**config.mk**
```make
export PLATFORM = ihp-sg13g2
export DESIGN_NAME = vga_frame_streamer
export DESIGN_NICKNAME = d
export VERILOG_FILES = /design/src/rtl/vga_frame_streamer.sv
export SDC_FILE = /design/constraint.sdc
export NUM_CORES = 1
export LEC_CHECK = 0
export ABC_AREA = 1
export ABC_CLOCK_PERIOD_IN_PS = 2080
export BUFFER_PORTS_ARGS = -buffer_cell sg13g2_buf_2
export CAP_MARGIN = 10
export CORE_MARGIN = 25
export CORE_UTILIZATION = 50
export DETAILED_ROUTE_END_ITERATION = 8
export PLACE_DENSITY = 0.78
export SKIP_LAST_GASP = 1
export SLEW_MARGIN = 10
export SYNTH_ARGS = -nofsm -noshare
export SYNTH_HDL_FRONTEND = slang
export SYNTH_SLANG_ARGS = --single-unit
```
**constraint.sdc**
```tcl
create_clock -name clk -period 2.08 [get_ports clk]
set_clock_uncertainty 0.2 [all_clocks]
set_input_delay 0.104 -clock clk [delete_from_list [all_inputs] [get_ports clk]]
set_output_delay 0.104 -clock clk [all_outputs]
set_load 0.1 [all_outputs]
```
**src/rtl/vga_frame_streamer.sv**
```systemverilog
// vga_frame_streamer
// ------------------
// Producer side of the VGA driver pixel-load interface. A single-cycle `go`
// command captures a base address and a destination buffer index. The block
// then reads IMG_W*IMG_H pixels from image memory, which has a 1-cycle read
// latency, and streams them one per cycle into the selected VGA frame buffer.
//
// Ports
//   clk, rst_n           system clock (rising edge), asynchronous active-low reset
//   go, img_sel          frame command and destination buffer index (sampled with go)
//   base_addr            memory address of pixel 0 (sampled with go)
//   hold                 pause request; blocks new memory reads in the same cycle
//   mem_re, mem_addr     image memory read port
//   mem_rdata            read data, valid the cycle after mem_re
//   start, img_idx       frame-start pulse and buffer index to the VGA driver
//   we, wdata            pixel write strobe and data to the VGA driver
//   busy, done           busy from START to the last we; done pulses once afterwards
module vga_frame_streamer #(
  parameter int IMG_W  = 320,
  parameter int IMG_H  = 240,
  parameter int ADDR_W = 17,
  parameter int PIX_W  = 12
) (
  input  logic              clk,
  input  logic              rst_n,
  input  logic              go,
  input  logic              img_sel,
  input  logic [ADDR_W-1:0] base_addr,
  input  logic              hold,
  output logic              mem_re,
  output logic [ADDR_W-1:0] mem_addr,
  input  logic [PIX_W-1:0]  mem_rdata,
  output logic              start,
  output logic              img_idx,
  output logic              we,
  output logic [PIX_W-1:0]  wdata,
  output logic              busy,
  output logic              done
);

  localparam int N     = IMG_W * IMG_H;
  localparam int CNT_W = $clog2(N + 1);
  localparam logic [CNT_W-1:0] N_C = CNT_W'(N);

  typedef enum logic [2:0] {
    S_IDLE,
    S_START,
    S_STREAM,
    S_DRAIN,
    S_DONE
  } state_t;

  state_t              state_q, state_d;
  logic [ADDR_W-1:0]   addr_q, addr_d;       // address of the next read
  logic [CNT_W-1:0]    rd_cnt_q, rd_cnt_d;   // reads issued this frame
  logic [CNT_W-1:0]    wr_cnt_q, wr_cnt_d;   // we pulses issued this frame
  logic                rvalid_q;             // mem_rdata carries a pixel this cycle
  logic                we_q, we_d;
  logic [PIX_W-1:0]    wdata_q, wdata_d;
  logic                start_q, start_d;
  logic                busy_q, busy_d;
  logic                done_q, done_d;
  logic                img_idx_q, img_idx_d;
  logic                rd_en;

  // hold gates the read in the cycle it is asserted. The rest of the read
  // decision comes from registered state, so mem_re only sees hold
  // combinationally.
  assign rd_en = ((state_q == S_START) || (state_q == S_STREAM))
                 && !hold && (rd_cnt_q != N_C);

  always_comb begin
    state_d   = state_q;
    addr_d    = addr_q;
    rd_cnt_d  = rd_cnt_q;
    wr_cnt_d  = wr_cnt_q;
    start_d   = 1'b0;
    busy_d    = busy_q;
    done_d    = 1'b0;
    img_idx_d = img_idx_q;
    // Write pipeline: data returned for a read becomes a we one cycle later.
    we_d      = rvalid_q;
    wdata_d   = rvalid_q ? mem_rdata : wdata_q;

    if (rd_en) begin
      addr_d   = addr_q + ADDR_W'(1);   // wraps modulo 2^ADDR_W
      rd_cnt_d = rd_cnt_q + CNT_W'(1);
    end
    if (rvalid_q) begin
      wr_cnt_d = wr_cnt_q + CNT_W'(1);
    end

    unique case (state_q)
      S_IDLE: begin
        if (go) begin
          img_idx_d = img_sel;
          addr_d    = base_addr;
          rd_cnt_d  = '0;
          wr_cnt_d  = '0;
          start_d   = 1'b1;
          busy_d    = 1'b1;
          state_d   = S_START;
        end
      end
      S_START, S_STREAM: begin
        state_d = (rd_cnt_d == N_C) ? S_DRAIN : S_STREAM;
      end
      S_DRAIN: begin
        // wr_cnt_q reaches N in the cycle that carries the last we.
        if (wr_cnt_q == N_C) begin
          done_d  = 1'b1;
          busy_d  = 1'b0;
          state_d = S_DONE;
        end
      end
      S_DONE: begin
        state_d = S_IDLE;   // go is ignored here; it is accepted from the next cycle
      end
      default: state_d = S_IDLE;
    endcase
  end

  always_ff @(posedge clk or negedge rst_n) begin
    if (!rst_n) begin
      state_q   <= S_IDLE;
      addr_q    <= '0;
      rd_cnt_q  <= '0;
      wr_cnt_q  <= '0;
      rvalid_q  <= 1'b0;
      we_q      <= 1'b0;
      wdata_q   <= '0;
      start_q   <= 1'b0;
      busy_q    <= 1'b0;
      done_q    <= 1'b0;
      img_idx_q <= 1'b0;
    end else begin
      state_q   <= state_d;
      addr_q    <= addr_d;
      rd_cnt_q  <= rd_cnt_d;
      wr_cnt_q  <= wr_cnt_d;
      rvalid_q  <= rd_en;
      we_q      <= we_d;
      wdata_q   <= wdata_d;
      start_q   <= start_d;
      busy_q    <= busy_d;
      done_q    <= done_d;
      img_idx_q <= img_idx_d;
    end
  end

  assign mem_re   = rd_en;
  assign mem_addr = addr_q;
  assign start    = start_q;
  assign img_idx  = img_idx_q;
  assign we       = we_q;
  assign wdata    = wdata_q;
  assign busy     = busy_q;
  assign done     = done_q;

endmodule

```
**ihp-sg13g2_excerpts/config.mk**
```make
# Excerpt of ihp-sg13g2/config.mk
# A value set with ?= is a default, which the design's own settings replace.
export DONT_USE_CELLS += \
sg13g2_lgcp_1 \
sg13g2_sighold \
sg13g2_slgcp_1 \
sg13g2_dfrbp_2
export CORE_MARGIN ?= 17.5
export PLACE_DENSITY ?= 0.65
export MIN_ROUTING_LAYER    ?= Metal2
export MAX_ROUTING_LAYER    ?= Metal5
```
**ihp-sg13g2_excerpts/tech.lef**
```lef
# Excerpt of ihp-sg13g2/lef/sg13g2_tech.lef
LAYER Metal1
  TYPE ROUTING ;
  DIRECTION HORIZONTAL ;
  PITCH 0.42 ;
  WIDTH 0.16 ;
END Metal1
LAYER Metal2
  TYPE ROUTING ;
  DIRECTION VERTICAL ;
  PITCH 0.48 ;
  WIDTH 0.20 ;
END Metal2
LAYER Metal3
  TYPE ROUTING ;
  DIRECTION HORIZONTAL ;
  PITCH 0.42 ;
  WIDTH 0.20 ;
END Metal3
LAYER Metal4
  TYPE ROUTING ;
  DIRECTION VERTICAL ;
  PITCH 0.48 ;
  WIDTH 0.20 ;
END Metal4
LAYER Metal5
  TYPE ROUTING ;
  DIRECTION HORIZONTAL ;
  PITCH 0.42 ;
  WIDTH 0.20 ;
END Metal5
# Excerpt of ihp-sg13g2/lef/sg13g2_stdcell.lef
SITE CoreSite
  CLASS CORE ;
  SIZE 0.48 BY 3.78 ;
END CoreSite
```
**ihp-sg13g2_excerpts/setRC.tcl**
```tcl
# Excerpt of ihp-sg13g2/setRC.tcl
# kohm/um and pF/um, for estimates until the routed wires are extracted.
set_layer_rc -layer Metal2 -resistance 2.53519E-03 -capacitance 1.69121E-04
set_layer_rc -layer Metal3 -resistance 1.54329E-03 -capacitance 1.82832E-04
set_layer_rc -layer Metal4 -resistance 6.31424E-04 -capacitance 1.66454E-04
set_layer_rc -layer Metal5 -resistance 6.84051E-04 -capacitance 8.57431E-05
set_wire_rc -signal -resistance 2.07259E-03 -capacitance 1.73072E-04
set_wire_rc -clock -resistance 2.48603E-03 -capacitance 1.44812E-04
```
**ihp-sg13g2_excerpts/cells.lib**
```liberty
/* Excerpt of the cell library that the flow read, with its values unchanged. Cells: for some kinds
   of gate, the type with the most total area after synthesis of the first run. It also covers part
   of the worst setup path after synthesis of the first run. Delay tables are given for some arcs of
   that path, cut to the rows and columns near its slews and loads. Further tables are examples,
   with their first few index points only. Everything else is left out. */
/* ihp-sg13g2/lib/sg13g2_stdcell_typ_1p20V_25C.lib */
library (sg13g2_stdcell_typ_1p20V_25C) {
  delay_model : table_lookup;
  capacitive_load_unit (1,pf);
  leakage_power_unit : "1pW";
  time_unit : "1ns";
  voltage_unit : "1V";
  nom_temperature : 25;
  nom_voltage : 1.2;
  operating_conditions (sg13g2_stdcell_typ_1p20V_25C) {
    process : 1;
    temperature : 25;
    voltage : 1.2;
  }
  power_lut_template (POWER_7x7ds1) {
    variable_1 : input_transition_time;
    variable_2 : total_output_net_capacitance;
  }
  lu_table_template (TIMING_DELAY_7x7ds1) {
    variable_1 : input_net_transition;
    variable_2 : total_output_net_capacitance;
  }
  power_lut_template (passive_POWER_7x1ds1) {
    variable_1 : input_transition_time;
  }
  cell (sg13g2_dfrbpq_1) {
    area : 48.9888;
    cell_leakage_power : 510.516;
    pin (Q) {
      direction : "output";
      function : "IQ";
      timing () {
        related_pin : "CLK";
        timing_sense : non_unate;
        timing_type : rising_edge;
        cell_rise (TIMING_DELAY_7x7ds1) {
          index_1 ("0.0186, 0.0966");
          index_2 ("0.108, 0.18, 0.3");
          values ( \
            "0.456284, 0.655461, 0.98727", \
            "0.494267, 0.693571, 1.02603" \
          );
        }
      }
    }
    pin (CLK) {
      direction : "input";
      capacitance : 0.00276968;
      internal_power () {
        rise_power (passive_POWER_7x1ds1) {
          index_1 ("0.0186, 0.0966, 0.174");
          values ( \
            "0.0110468, 0.0106605, 0.0106869" \
          );
        }
      }
    }
    pin (D) {
      direction : "input";
      capacitance : 0.00141962;
    }
    pin (RESET_B) {
      direction : "input";
      capacitance : 0.00508666;
    }
    ff (IQ,IQN) {
      clear : "RESET_B'";
      clocked_on : "CLK";
      next_state : "D";
    }
  }
  cell (sg13g2_inv_1) {
    area : 5.4432;
    cell_leakage_power : 63.0032;
    pin (Y) {
      direction : "output";
      function : "!(A)";
    }
    pin (A) {
      direction : "input";
      capacitance : 0.00286745;
    }
  }
  cell (sg13g2_mux2_1) {
    area : 18.144;
    cell_leakage_power : 246.339;
    pin (X) {
      direction : "output";
      function : "(!S*A0)+(S*A1)";
    }
    pin (A0) {
      direction : "input";
      capacitance : 0.00278055;
    }
    pin (A1) {
      direction : "input";
      capacitance : 0.00288461;
    }
    pin (S) {
      direction : "input";
      capacitance : 0.00505031;
    }
  }
  cell (sg13g2_nand2_1) {
    area : 7.2576;
    cell_leakage_power : 81.2456;
    pin (Y) {
      direction : "output";
      function : "!(A*B)";
      timing () {
        related_pin : "A";
        timing_sense : negative_unate;
        timing_type : combinational;
        cell_rise (TIMING_DELAY_7x7ds1) {
          index_1 ("0.0186, 0.0966, 0.174");
          index_2 ("0.001, 0.0234");
          values ( \
            "0.022718, 0.0868603", \
            "0.0437056, 0.129513", \
            "0.0541793, 0.163308" \
          );
        }
      }
    }
    pin (A) {
      direction : "input";
      capacitance : 0.00288593;
    }
    pin (B) {
      direction : "input";
      capacitance : 0.00297812;
    }
  }
  cell (sg13g2_nand2b_2) {
    area : 14.5152;
    pin (Y) {
      direction : "output";
      function : "!(!A_N*B)";
      timing () {
        related_pin : "B";
        timing_sense : negative_unate;
        timing_type : combinational;
        cell_rise (TIMING_DELAY_7x7ds1) {
          index_1 ("0.0966, 0.174, 0.3294");
          index_2 ("0.001, 0.0468");
          values ( \
            "0.0386663, 0.129232", \
            "0.0476274, 0.162803", \
            "0.0583071, 0.215122" \
          );
        }
      }
    }
    pin (A_N) {
      direction : "input";
      capacitance : 0.00219968;
    }
    pin (B) {
      direction : "input";
      capacitance : 0.00561566;
    }
  }
  cell (sg13g2_nand4_1) {
    area : 10.8864;
    pin (Y) {
      direction : "output";
      function : "!(A*B*C*D)";
      timing () {
        related_pin : "B";
        timing_sense : negative_unate;
        timing_type : combinational;
        cell_fall (TIMING_DELAY_7x7ds1) {
          index_1 ("0.174, 0.3294, 0.6408");
          index_2 ("0.001, 0.0234");
          values ( \
            "0.115536, 0.311595", \
            "0.142168, 0.366828", \
            "0.179651, 0.458491" \
          );
        }
      }
    }
    pin (A) {
      direction : "input";
      capacitance : 0.00287103;
    }
    pin (B) {
      direction : "input";
      capacitance : 0.00301034;
    }
    pin (C) {
      direction : "input";
      capacitance : 0.00302907;
    }
    pin (D) {
      direction : "input";
      capacitance : 0.00299934;
    }
  }
  cell (sg13g2_nor2_1) {
    area : 7.2576;
    cell_leakage_power : 82.9235;
    pin (Y) {
      direction : "output";
      function : "!(A+B)";
      internal_power () {
        related_pin : "B";
        rise_power (POWER_7x7ds1) {
          index_1 ("0.0186, 0.0966");
          index_2 ("0.001, 0.0234, 0.039");
          values ( \
            "0.00214703, 0.00254861, 0.00255102", \
            "0.00206685, 0.00230515, 0.00233929" \
          );
        }
      }
    }
    pin (A) {
      direction : "input";
      capacitance : 0.00304068;
    }
    pin (B) {
      direction : "input";
      capacitance : 0.00291906;
    }
  }
  cell (sg13g2_nor3_2) {
    area : 16.3296;
    pin (Y) {
      direction : "output";
      function : "!(A+B+C)";
      timing () {
        related_pin : "C";
        timing_sense : negative_unate;
        timing_type : combinational;
        cell_rise (TIMING_DELAY_7x7ds1) {
          index_1 ("0.0966, 0.174, 0.3294, 0.6408");
          index_2 ("0.001, 0.0468");
          values ( \
            "0.0695274, 0.282839", \
            "0.0837911, 0.313448", \
            "0.103388, 0.372808", \
            "0.131708, 0.469908" \
          );
        }
      }
    }
    pin (A) {
      direction : "input";
      capacitance : 0.00575969;
    }
    pin (B) {
      direction : "input";
      capacitance : 0.0057518;
    }
    pin (C) {
      direction : "input";
      capacitance : 0.00557185;
    }
  }
}
```
### The excerpt's cells in the synthesized netlist of the first run

Instances and area:

| cell type | count | total area (µm²) |
|---|---|---|
| dfrbpq_1 | 72 | 3,527.2 |
| nor2_1 | 53 | 384.7 |
| mux2_1 | 13 | 235.9 |
| inv_1 | 42 | 228.6 |
| nand2_1 | 27 | 196.0 |
| nor3_2 | 7 | 114.3 |
| nand4_1 | 10 | 108.9 |
| nand2b_2 | 2 | 29.0 |
| types not in the excerpt (20) | 122 | 1,219.2 |
| total | 348 | 6,043.7 |

### Cell delays on the worst setup path before layout of the first run

No wires, ideal clock.

| launch | value |
|---|---|
| path kind | register to register |
| clock arrival at the launching flip-flop | 0.0000 ns |

Arc by arc:

| cell type | timing arc | edges | slew at the input (ns) | output load (pF) | cell delay (ns) |
|---|---|---|---|---|---|
| dfrbpq_1 | CLK -> Q | rise -> rise | 0.0000 | 0.1120 | 0.4583 |
| nand4_1 | B -> Y | rise -> fall | 0.4584 | 0.0111 | 0.2687 |
| nor3_2 | C -> Y | fall -> rise | 0.2082 | 0.0140 | 0.1555 |
| nand4_1 | A -> Y | rise -> fall | 0.1467 | 0.0133 | 0.2026 |
| nor3_2 | C -> Y | fall -> rise | 0.2303 | 0.0114 | 0.1466 |
| nand4_1 | A -> Y | rise -> fall | 0.1356 | 0.0165 | 0.2268 |
| nor3_2 | C -> Y | fall -> rise | 0.2607 | 0.0161 | 0.1779 |
| nand3_1 | A -> Y | rise -> fall | 0.1665 | 0.0084 | 0.1387 |
| nand2b_2 | B -> Y | fall -> rise | 0.1498 | 0.0029 | 0.0493 |
| nand3_1 | A -> Y | rise -> fall | 0.0405 | 0.0028 | 0.0626 |
| nand2_1 | A -> Y | fall -> rise | 0.0566 | 0.0014 | 0.0343 |

| end of the path | value |
|---|---|
| data arrival time | 1.9214 ns |
| required time | 1.7625 ns |
| setup slack | -0.1588 ns |

==> reports/results.ini, run 1 <==
[floorplanning]
die_h_um = 160
nWellTaps = 0
rows = 28
coreArea_um2 = 11600
io_pins = 69
die_w_um = 160
initial_utilization_pct = 52.2
dieArea_um2 = 25600

[power]
p_leak_uw = 0.283
irDropWorstVdd_uv = 6450
power_uw = 4190
pwr_density_cell_nw_per_um2 = 519

[global_routing]
gr-usage-metal4_pct = 0
gr-max-usage-layer = Metal2
grt_max_degree = 17
grt_pass1_wl_um = 18700
use_metal3_pct = 9.93
grt_usage_pct = 6.39
grt_pass1_vias = 2932
overflow = 0
antenna_found_initial = 0
metal2_usage_pct = 16.3

[layout]
multi_input_area_um2 = 2240
stdcell_area_um2 = 8080
stdcell_count = 523
drive_above_1_share_pct = 26.2
antenna_cells = 0
fill_cells = 525
final_core_util_pct = 69.8
nets = 544
regArea_um2 = 3550
syn2layout_area_growth_pct = 33.7

[timing]
finalSetupViolCount = 0
fmax_ghz = 0.492
drv_fanout = 1
slew_violations = 0
tightest_slew_ns = 0.278
rsz0062_at_grt = yes
timing.hold.ws_ns = 0.0933
period_needed_ns = 2.03
relSlewSlack_pct = 88.9
hold_viol_final = 0
post-route-period-util_pct = 97.8

[place]
routabilityCongestion = 0.530
placed_cells = 443
post-dp-hpwl_um = 8730
dpl-instance-area_um2 = 6860
port_buffers = 68

[critical_path]
critPathKind = reg2reg
critPathBufInv = 1
endpoint_kind = flip-flop
slowest_stage = dfrbpq_2
crit_chain = inv_2 -> nand2_2 -> nand2_2 -> nor2_2 -> nand4_1 -> nor3_2 -> nand4_1 -> nor3_2 -> nand4_1 -> nor3_2 -> nand3_1 -> nand2b_2 -> nand3_1 -> nand2_1
cp.required_ns = 2.10
cp_top_family = simple AND/OR/NAND/NOR gates
cp_max_fo = 4
arrival_ns = 2.05
critPathMaxStageDelay_ns = 0.20
cp-start-kind = flip-flop

[yosys]
syn-cell-area_um2 = 6040
synth_top_area_cell = dfrbpq_1
synth_cell_type_count = 28
synthCells = 348
netlist.area_leader.share_pct = 58.4
synth.top_cells.by_count = 72 x dfrbpq_1, 53 x nor2_1, 42 x inv_1
ys.warnings.count = 1
syn_nets = 382
avgSynthCellArea_um2 = 17.4
synth-seq-area-share_pct = 58.4
synthFlopType = dfrbpq_1
synth-seq-cells = 72
synth.most_common_cell = dfrbpq_1
ys_top_cells_by_area = dfrbpq_1 58%, nor2_1 6.4%, nor3_1 4.7%

[status]
status = complete, but fails checks
violations = fanout limit

[drt]
vias_per_cell = 5.52
num_vias = 2888
drt_iter0_markers = 133
ant_nets = 0
firstDrtPassIters = 4
drc_errors = 0
avgRoutedWirePerCell_um = 22.8
finalWirelength_um = 11900

[cts]
cts_num_sinks = 72
clkSlewWorstSetupHoldPaths_ns = 0.04
cts.path.max_buffers = 2
cts-root-buf = buf_4
cts_buffers = 17
cts_tree = done
htree_levels = 4
clock_latency_ns = 0.33

[job]
maxCapViolCount = 0

[hold_path]
hp-class = reg2reg

stage by stage:
stage	TNS [ns]	setup slack, ns
floorplan	0	0.00395
global route	-0.817	-0.112
detailed placement	-0.184	-0.0841
finish	0	0.0460
global placement	0	0.00966
CTS	0	0.00911
cell type report:
cell class,instances,share of cell area [%]
repair buffers,151,19.1
clock inverters,8,0.539
flip-flops and latches,72,44.0
inverters,44,3.17
clock buffers,24,5.48
multi-input cells,224,27.8
cells by family after synthesis:
kind of cell,synth area share (%)
xor gates and xnor gates,2.88
DFF,58.4
muxes,3.90
AOI/OAI and AO/OA,5.28
and+or+nand+nor,24.5
buffers and inverters,5.10
state kept, by name (all words and copies together) (netlist names):
| name | flops |
|---|---|
| state_q | 3 |
| wr_cnt_q | 17 |
| mem_addr | 17 |
| start | 1 |
| img_idx | 1 |
| wdata | 12 |
| done | 1 |
| rd_cnt_q | 17 |
| rvalid_q | 1 |
| busy | 1 |
| we | 1 |
worst min-delay path, delay by kind of cell, from the launching register on:
family                 cells  cell delay, ns
AOI/OAI and AO/OA          1            0.05
buffers and inverters      1            0.03
DFF                        1            0.18
routing by layer:
layer	up-vias	share of wire (%)	wire, um
Metal5	-	0.18	22
Metal4	4	1.8	211
Metal3	46	42	4990
Metal2	1300	56	6680
Metal1	1538	-	-
placed cells by master (no fill, tap or decap), types with 6 or more instances in the layout:
cell type	n
nor2b_1	6
nor3_1	30
dlygate4sd3_1	35
dfrbpq_2	14
nor3_2	8
and2_1	7
buf_1	53
inv_2	9
xnor2_1	10
buf_8	16
a21o_1	6
o21ai_1	6
a21oi_1	18
nand2_1	21
nand4_1	10
nor2_1	51
dfrbpq_1	58
nor2_2	6
inv_1	43
nand2_2	9
mux2_1	13
buf_2	70
worst paths after layout:
kind,start,to,slack (ns),cells past startpoint
max,state_q[0],mem_addr[16],0.05,14
max reg2reg,state_q[0],mem_addr[16],0.05,14
min in group asynchronous,rst_n,img_idx,0.15,2
max in group asynchronous,rst_n,wr_cnt_q[1],0.99,4
min reg2reg,busy,busy,0.09,2
min,busy,busy,0.09,2
what timing repair did:
action | CTS | global route
endpoints found under the hold margin | 38 | 0
resized for setup | 4 | 24
pin swaps | 4 | 16
hold buffers | 35 | 0
setup buffers | 3 | 10
setup endpoints to repair | 4 | 13
power breakdown:
part / switching, uW / internal [uW]
clock: 390 / 628
combinational: 553 / 286
sequential: 132 / 2200
total: 1080 / 3120
No activity file was read; power rests on OpenSTA's default activity.
==> run 2: changes to the inputs <==
Settings changed: ABC_AREA 1 to unset, CAP_MARGIN 10 to 20, CORE_UTILIZATION 50 to 51.
==> run 2 against run 1 <==
Flip-flop and latch count stayed put. Sequential power is 12% higher. Non-clock buffer count is 13 lower. Total power is 23% higher. Die area is 6.1% higher. The run still ends with fanout limit unresolved. Routed wire length is 13% higher. Register-to-register slack better by 0.12 ns. Via count is 12% higher.
==> reports/results.ini, run 2 <==
[drt]
ant_nets = 0  ; unchanged
drc_errors = 0  ; unchanged
avgRoutedWirePerCell_um = 25.5  ; was 22.8 um
drt_iter0_markers = 119  ; was 133
firstDrtPassIters = 4  ; unchanged
num_vias = 3223  ; was 2888
finalWirelength_um = 13500  ; was 11900 um
vias_per_cell = 6.08  ; was 5.52

[timing]
fin_setup_tns_ns = 0  ; unchanged
setup_ws_ns = 0.164  ; was 0.0460 ns
drv_fanout = 1  ; unchanged
rsz0062_at_grt = no  ; was yes
post-route-period-util_pct = 92.1  ; was 97.8%
slew_violations = 0  ; unchanged
relSlewSlack_pct = 85.3  ; was 88.9%
tightest_slew_ns = 0.368  ; was 0.278 ns
hold_viol_final = 0  ; unchanged
fmax_ghz = 0.522  ; was 0.492 GHz
finalSetupViolCount = 0  ; unchanged
period_needed_ns = 1.92  ; was 2.03 ns

[yosys]
ys_top_cells_by_area = dfrbpq_1 53%, nand2_1 4.8%, mux2_1 4.1%  ; was dfrbpq_1 58%, nor2_1 6.4%, nor3_1 4.7%
ys.warnings.count = 1  ; unchanged
netlist.area_leader.share_pct = 52.5  ; was 58.4%
synth_top_area_cell = dfrbpq_1  ; unchanged
synthFlopType = dfrbpq_1  ; unchanged
synth-seq-cells = 72  ; unchanged
syn-cell-area_um2 = 6720  ; was 6040 um^2
synth.most_common_cell = dfrbpq_1  ; unchanged
syn_nets = 417  ; was 382
synth.top_cells.by_count = 72 x dfrbpq_1, 44 x nand2_1, 33 x nor2_1  ; was 72 x dfrbpq_1, 53 x nor2_1, 42 x inv_1
synthCells = 383  ; was 348
avgSynthCellArea_um2 = 17.5  ; was 17.4 um^2
synth_cell_type_count = 31  ; was 28
synth-seq-area-share_pct = 52.5  ; was 58.4%

[floorplanning]
coreArea_um2 = 12500  ; was 11600 um^2
die_w_um = 165  ; was 160 um
rows = 29  ; was 28
io_pins = 69  ; unchanged
die_h_um = 165  ; was 160 um
dieArea_um2 = 27100  ; was 25600 um^2
nWellTaps = 0  ; unchanged
initial_utilization_pct = 53.6  ; was 52.2%

[layout]
fill_cells = 555  ; was 525
nets = 558  ; was 544
syn2layout_area_growth_pct = 26.0  ; was 33.7%
stdcell_count = 530  ; was 523
antenna_cells = 0  ; unchanged
drive_above_1_share_pct = 17.2  ; was 26.2%
mostFrequentLayoutCells = 72 x dfrbpq_1, 69 x buf_2, 44 x nand2_1  ; was 70 x buf_2, 58 x dfrbpq_1, 53 x buf_1
regArea_um2 = 3530  ; was 3550 um^2
final_common_cell = dfrbpq_1  ; was buf_2
multi_input_area_um2 = 2980  ; was 2240 um^2

[critical_path]
endpoint_kind = flip-flop  ; unchanged
cp_max_fo = 8  ; was 4
ff2ff_path_depth = 9  ; was 14
cp-start-kind = flip-flop  ; unchanged
slowest_stage = dlygate4sd3_1  ; was dfrbpq_2
r2r-end = mem_addr[8]  ; was mem_addr[16]
critPathMaxStageDelay_ns = 0.39  ; was 0.20 ns
r2r_start = state_q[1]  ; was state_q[0]
critPathKind = reg2reg  ; unchanged
crit_chain = nor2_1 -> nand3_1 -> buf_1 -> buf_2 -> buf_1 -> and2_1 -> o21ai_1 -> nand3_1 -> dlygate4sd3_1  ; was inv_2 -> nand2_2 -> nand2_2 -> nor2_2 -> nand4_1 -> nor3_2 -> nand4_1 -> nor3_2 -> nand4_1 -> nor3_2 -> nand3_1 -> nand2b_2 -> nand3_1 -> nand2_1
critPathBufInv = 4  ; was 1
cp_top_family = buffers and inverters  ; was simple AND/OR/NAND/NOR gates
r2r_slack_ns = 0.16  ; was 0.05 ns
arrival_ns = 1.93  ; was 2.05 ns
cp.required_ns = 2.10  ; about the same

[power]
power_frac_clock_pct = 18.8  ; was 24.3%
irDropWorstVdd_uv = 7320  ; was 6450 uV
p_leak_uw = 0.319  ; was 0.283 uW
switching_power_uw = 1720  ; was 1080 uW
power_frac_seq_pct = 50.7  ; was 55.7%
netSwitchingFraction_pct = 33.4  ; was 25.7%
internal-power_uw = 3420  ; was 3120 uW
pwr-share-comb_pct = 30.5  ; was 20.0%
pwr_density_cell_nw_per_um2 = 607  ; was 519 nW/um^2

[global_routing]
overflow = 0  ; unchanged
use_metal3_pct = 10.5  ; was 9.93%
gr-usage-metal4_pct = 0.488  ; was 0%
grt_usage_pct = 7.08  ; was 6.39%
grt_max_degree = 17  ; unchanged
metal2_usage_pct = 18.2  ; was 16.3%
gr-max-usage-layer = Metal2  ; unchanged
antenna_found_initial = 0  ; unchanged
grt_pass1_wl_um = 21700  ; was 18700 um
grt_pass1_vias = 3364  ; was 2932

[cts]
clkSlewWorstSetupHoldPaths_ns = 0.03  ; was 0.04 ns
cts_tree = done  ; unchanged
htree_levels = 4  ; unchanged
cts-root-buf = buf_4  ; unchanged
cts_buffers = 17  ; unchanged
clock_latency_ns = 0.33  ; about the same
cts_setup_buffers = 0  ; was 3
cts_num_sinks = 72  ; unchanged
cts.path.max_buffers = 2  ; unchanged

[place]
port_buffers = 68  ; unchanged
post-dp-hpwl_um = 9830  ; was 8730 um
routabilityCongestion = 0.517  ; was 0.530
place_ws_ns = 0.414  ; was -0.0841 ns
placed_cells = 469  ; was 443

[hold_path]
hp-class = reg2reg  ; unchanged
hold_end = busy  ; unchanged
min_from = busy  ; unchanged
hold_depth = 2  ; unchanged

[job]
maxCapViolCount = 0  ; unchanged

[status]
status = complete, but fails checks  ; unchanged
violations = fanout limit  ; unchanged

## run 2: cell count changes after synthesis, moves of 16 or more
cell / before / now
nor2_1: 53 / 33
nand3_1: 5 / 28
and2_1: 7 / 24
nand2_1: 27 / 44
o21ai_1: 6 / 25
inv_1: 42 / 11
xor2_1: 2 / 18
nor3_1: 31 / 7
## run 2: how the worst max path moves through the flow
| stage | from | endpoint | cells past startpoint |
|---|---|---|---|
| 6_report | state_q[1] | mem_addr[8] | 9 |
| 5_1_grt | state_q[2] | mem_addr[8] | 9 |
| 4_1_cts | state_q[2] | mem_addr[8] | 9 |
| 3_5_place_dp | state_q[1] | mem_addr[13] | 6 |
| 3_3_place_gp | state_q[1] | mem_addr[13] | 6 |
| 2_1_floorplan | mem_addr[3] | mem_addr[16] | 6 |
## run 2: timing repair
| item | 4_1_cts | 5_1_grt |
|---|---|---|
| resized for setup | 0 | 1 |
| endpoints found under the hold margin | 42 | 0 |
| hold buffers | 36 | 0 |
| setup endpoints to repair | 0 | 1 |
## run 2: kinds of logic (layout without fill, tap and decap cells)
| group | count (synthesis) | count (layout) | share of synthesized area (%) |
|---|---|---|---|
| AND/OR/NAND/NOR | 201 | 201 | 28.5 |
| AO/OA/AOI/OAI | 36 | 36 | 5.11 |
| XOR/XNOR | 31 | 31 | 6.70 |
| buffers and inverters | 28 | 175 | 3.16 |
| flip-flops | 72 | 72 | 52.5 |
| multiplexers | 15 | 15 | 4.05 |
## run 2: final cells by class
| cell class | count | share of cell area [%] |
|---|---|---|
| multi-input cells | 283 | 35.2 |
| clock buffers | 17 | 4.63 |
| repair buffers | 138 | 17.2 |
| clock inverters | 8 | 0.515 |
| flip-flops and latches | 72 | 41.7 |
| inverters | 12 | 0.836 |
## run 2: worst reg2reg max path: stages, from the launching register on
cell           delay (ns)
dfrbpq_1             0.20
nor2_1               0.13
nand3_1              0.14
buf_1                0.18
buf_2                0.17
buf_1                0.15
and2_1               0.11
o21ai_1              0.04
nand3_1              0.10
dlygate4sd3_1        0.39
## run 2: power groups by stage
stage / registers, uW / clock network (uW) / logic, uW
after floorplan: 3300 / 0 / 455
after global placement: 2600 / 0 / 1470
after detailed placement: 2620 / 0 / 1490
after CTS: 2600 / 982 / 1570
after global routing: 2650 / 1050 / 1650
final: 2610 / 967 / 1570
## run 2: routing by layer
| layer | wire length, um | vias to the layer above |
|---|---|---|
| Metal5 | 0 | - |
| Metal4 | 344 | 0 |
| Metal3 | 5700 | 58 |
| Metal2 | 7460 | 1486 |
| Metal1 | - | 1679 |
## run 2: per-stage QoR
step / power [uW] / utilization, % / cell area, um^2 / hold slack [ns]
after detailed placement: 4120 / 59.4 / 7440 / 0.0716
after CTS: 5150 / 67.6 / 8460 / 0.0907
after global routing: 5350 / 67.6 / 8460 / 0.0915
after global placement: 4070 / 59.4 / 7440 / 0.0653
after floorplan: 3760 / - / 6720 / -0.000433
final: 5140 / 67.6 / 8460 / 0.0857
==> run 3: changes to the inputs <==
Settings changed: ABC_CLOCK_PERIOD_IN_PS 2080 to 1750.
Clock period 2.08 ns to 1.75 ns, I/O delays scaled along.
==> run 3 against run 2 <==
Hold slack gained 0.0051 ns. Cell area grew 1.1%. Sequential share of layout area shrank 0.44 points. The run still ends with fanout limit unresolved. Combinational power grew 18%. Largest power group unchanged. Count of clock-buffer cells in the layout is the same. Sequential power grew 19%. Worst setup slack lost 0.13 ns.
==> reports/results.ini, run 3 (synthesis gave the netlist of run 2 again) <==
[floorplanning]
rows = 29  ; unchanged
die_h_um = 165  ; unchanged
coreArea_um2 = 12500  ; unchanged
dieArea_um2 = 27100  ; unchanged
die_w_um = 165  ; unchanged
initial_utilization_pct = 53.6  ; unchanged
io_pins = 69  ; unchanged
nWellTaps = 0  ; unchanged

[drt]
drc_errors = 0  ; unchanged
finalWirelength_um = 13700  ; was 13500 um
ant_nets = 0  ; unchanged
firstDrtPassIters = 4  ; unchanged
num_vias = 3263  ; was 3223
drt_iter0_markers = 162  ; was 119
vias_per_cell = 6.10  ; was 6.08
avgRoutedWirePerCell_um = 25.5  ; about the same

[global_routing]
antenna_found_initial = 0  ; unchanged
grt_max_degree = 17  ; unchanged
overflow = 0  ; unchanged
grt_pass1_vias = 3319  ; was 3364
grt_pass1_wl_um = 21500  ; was 21700 um
grt_usage_pct = 6.98  ; was 7.08%

[timing]
finalSetupViolCount = 0  ; unchanged
drv_fanout = 1  ; unchanged
hold_viol_final = 0  ; unchanged
relSlewSlack_pct = 86.9  ; was 85.3%
fin_setup_tns_ns = 0  ; unchanged
fmax_ghz = 0.583
period_needed_ns = 1.71
rsz0062_at_grt = yes  ; was no
tightest_slew_ns = 0.328  ; was 0.368 ns
slew_violations = 0  ; unchanged
setup_ws_ns = 0.0360  ; was 0.164 ns
post-route-period-util_pct = 97.9

[power]
power_frac_seq_pct = 50.9  ; was 50.7%
switching_power_uw = 2040  ; was 1720 uW
p_leak_uw = 0.315  ; was 0.319 uW
power_frac_clock_pct = 18.8  ; about the same
power_uw = 6110  ; was 5140 uW
internal-power_uw = 4070  ; was 3420 uW
pwr_density_cell_nw_per_um2 = 714  ; was 607 nW/um^2
pwr-share-comb_pct = 30.3  ; was 30.5%
netSwitchingFraction_pct = 33.4  ; about the same
irDropWorstVdd_uv = 6850  ; was 7320 uV

[critical_path]
cp-start-kind = flip-flop  ; unchanged
cp_max_fo = 7  ; was 8
critPathKind = reg2out  ; was reg2reg
arrival_ns = 1.43  ; was 1.93 ns
endpoint_kind = output pin  ; was flip-flop
ff2ff_path_depth = 8  ; was 9
cp.required_ns = 1.46  ; was 2.10 ns

[cts]
clock_latency_ns = 0.33  ; about the same
cts_tree = done  ; unchanged
clkSlewWorstSetupHoldPaths_ns = 0.03  ; about the same
cts.path.max_buffers = 2  ; unchanged
htree_levels = 4  ; unchanged
cts_buffers = 17  ; unchanged
cts_num_sinks = 72  ; unchanged
cts-root-buf = buf_4  ; unchanged

[place]
post-dp-hpwl_um = 9780  ; was 9830 um
routabilityCongestion = 0.516  ; was 0.517
placed_cells = 474  ; was 469
port_buffers = 68  ; unchanged
place_ws_ns = 0.189  ; was 0.414 ns

[layout]
drive_above_1_share_pct = 18.5  ; was 17.2%
nets = 563  ; was 558
mostFrequentLayoutCells = 72 x dfrbpq_1, 70 x buf_2, 44 x nand2_1  ; was 72 x dfrbpq_1, 69 x buf_2, 44 x nand2_1
final_core_util_pct = 68.3  ; was 67.6%
stdcell_count = 535  ; was 530
final_common_cell = dfrbpq_1  ; unchanged
antenna_cells = 0  ; unchanged
syn2layout_area_growth_pct = 27.4  ; was 26.0%

[job]
maxCapViolCount = 0  ; unchanged

[status]
violations = fanout limit  ; unchanged
status = complete, but fails checks  ; unchanged

[hold_path]
hold_depth = 4  ; was 2
hp-class = in2reg  ; was reg2reg

[run 3: path summary, 6_finish.rpt]
path	start	end	slack (ns)
hold / removal	base_addr[2]	mem_addr[2]	0.09
hold reg to reg	busy	busy	0.09
setup / recovery	rd_cnt_q[2]	mem_re	0.04
max in group asynchronous	rst_n	busy	0.69
setup reg to reg	rd_cnt_q[2]	mem_addr[1]	0.04
min in group asynchronous	rst_n	mem_addr[7]	0.13
[run 3: power by group through the flow]
stage,clock network [uW],logic [uW],registers [uW]
after global routing,1230,1960,3160
after global placement,0,1760,3100
final,1150,1850,3110
after floorplan,0,541,3920
after CTS,1160,1850,3100
after detailed placement,0,1780,3120
[run 3: metal layers]
metal / global-route usage, % / part of all wire [%] / wire (um) / up-vias
Metal1: - / - / - / 1699
Metal2: 17.9 / 54 / 7320 / 1477
Metal3: 10.7 / 43 / 5820 / 87
Metal4: 0.0842 / 3.8 / 522 / 0
Metal5: 0 / 0 / 0 / -
[run 3: layout make-up]
cell class	instances	area, um^2
clock buffer	17	392
clock inverter	8	43.5
fill	556	3970
inverter	12	72.6
multi-input combinational	283	3000
sequential	72	3530
timing repair buffer	143	1510
[run 3: metrics by stage]
stage               hold WS [ns]  cell area (um^2)
CTS                       0.0797              8530
finish                    0.0908              8550
global route              0.0812              8550
global placement          0.0473              7510
floorplan                -0.0169              6720
detailed placement        0.0497              7510
[run 3: timing repair]
action	in CTS	in global routing
endpoints found under the setup margin	1	7
pin swaps	1	2
endpoints found under the hold margin	44	0
hold buffers	34	0
resized for setup	1	4
setup buffers	3	0
[run 3: worst max-delay path, cell delays in order, from the launching register on]
cell	delay, ns
dfrbpq_1	0.23
nor4_2	0.20
nand4_1	0.20
o21ai_1	0.22
inv_4	0.09
buf_4	0.15
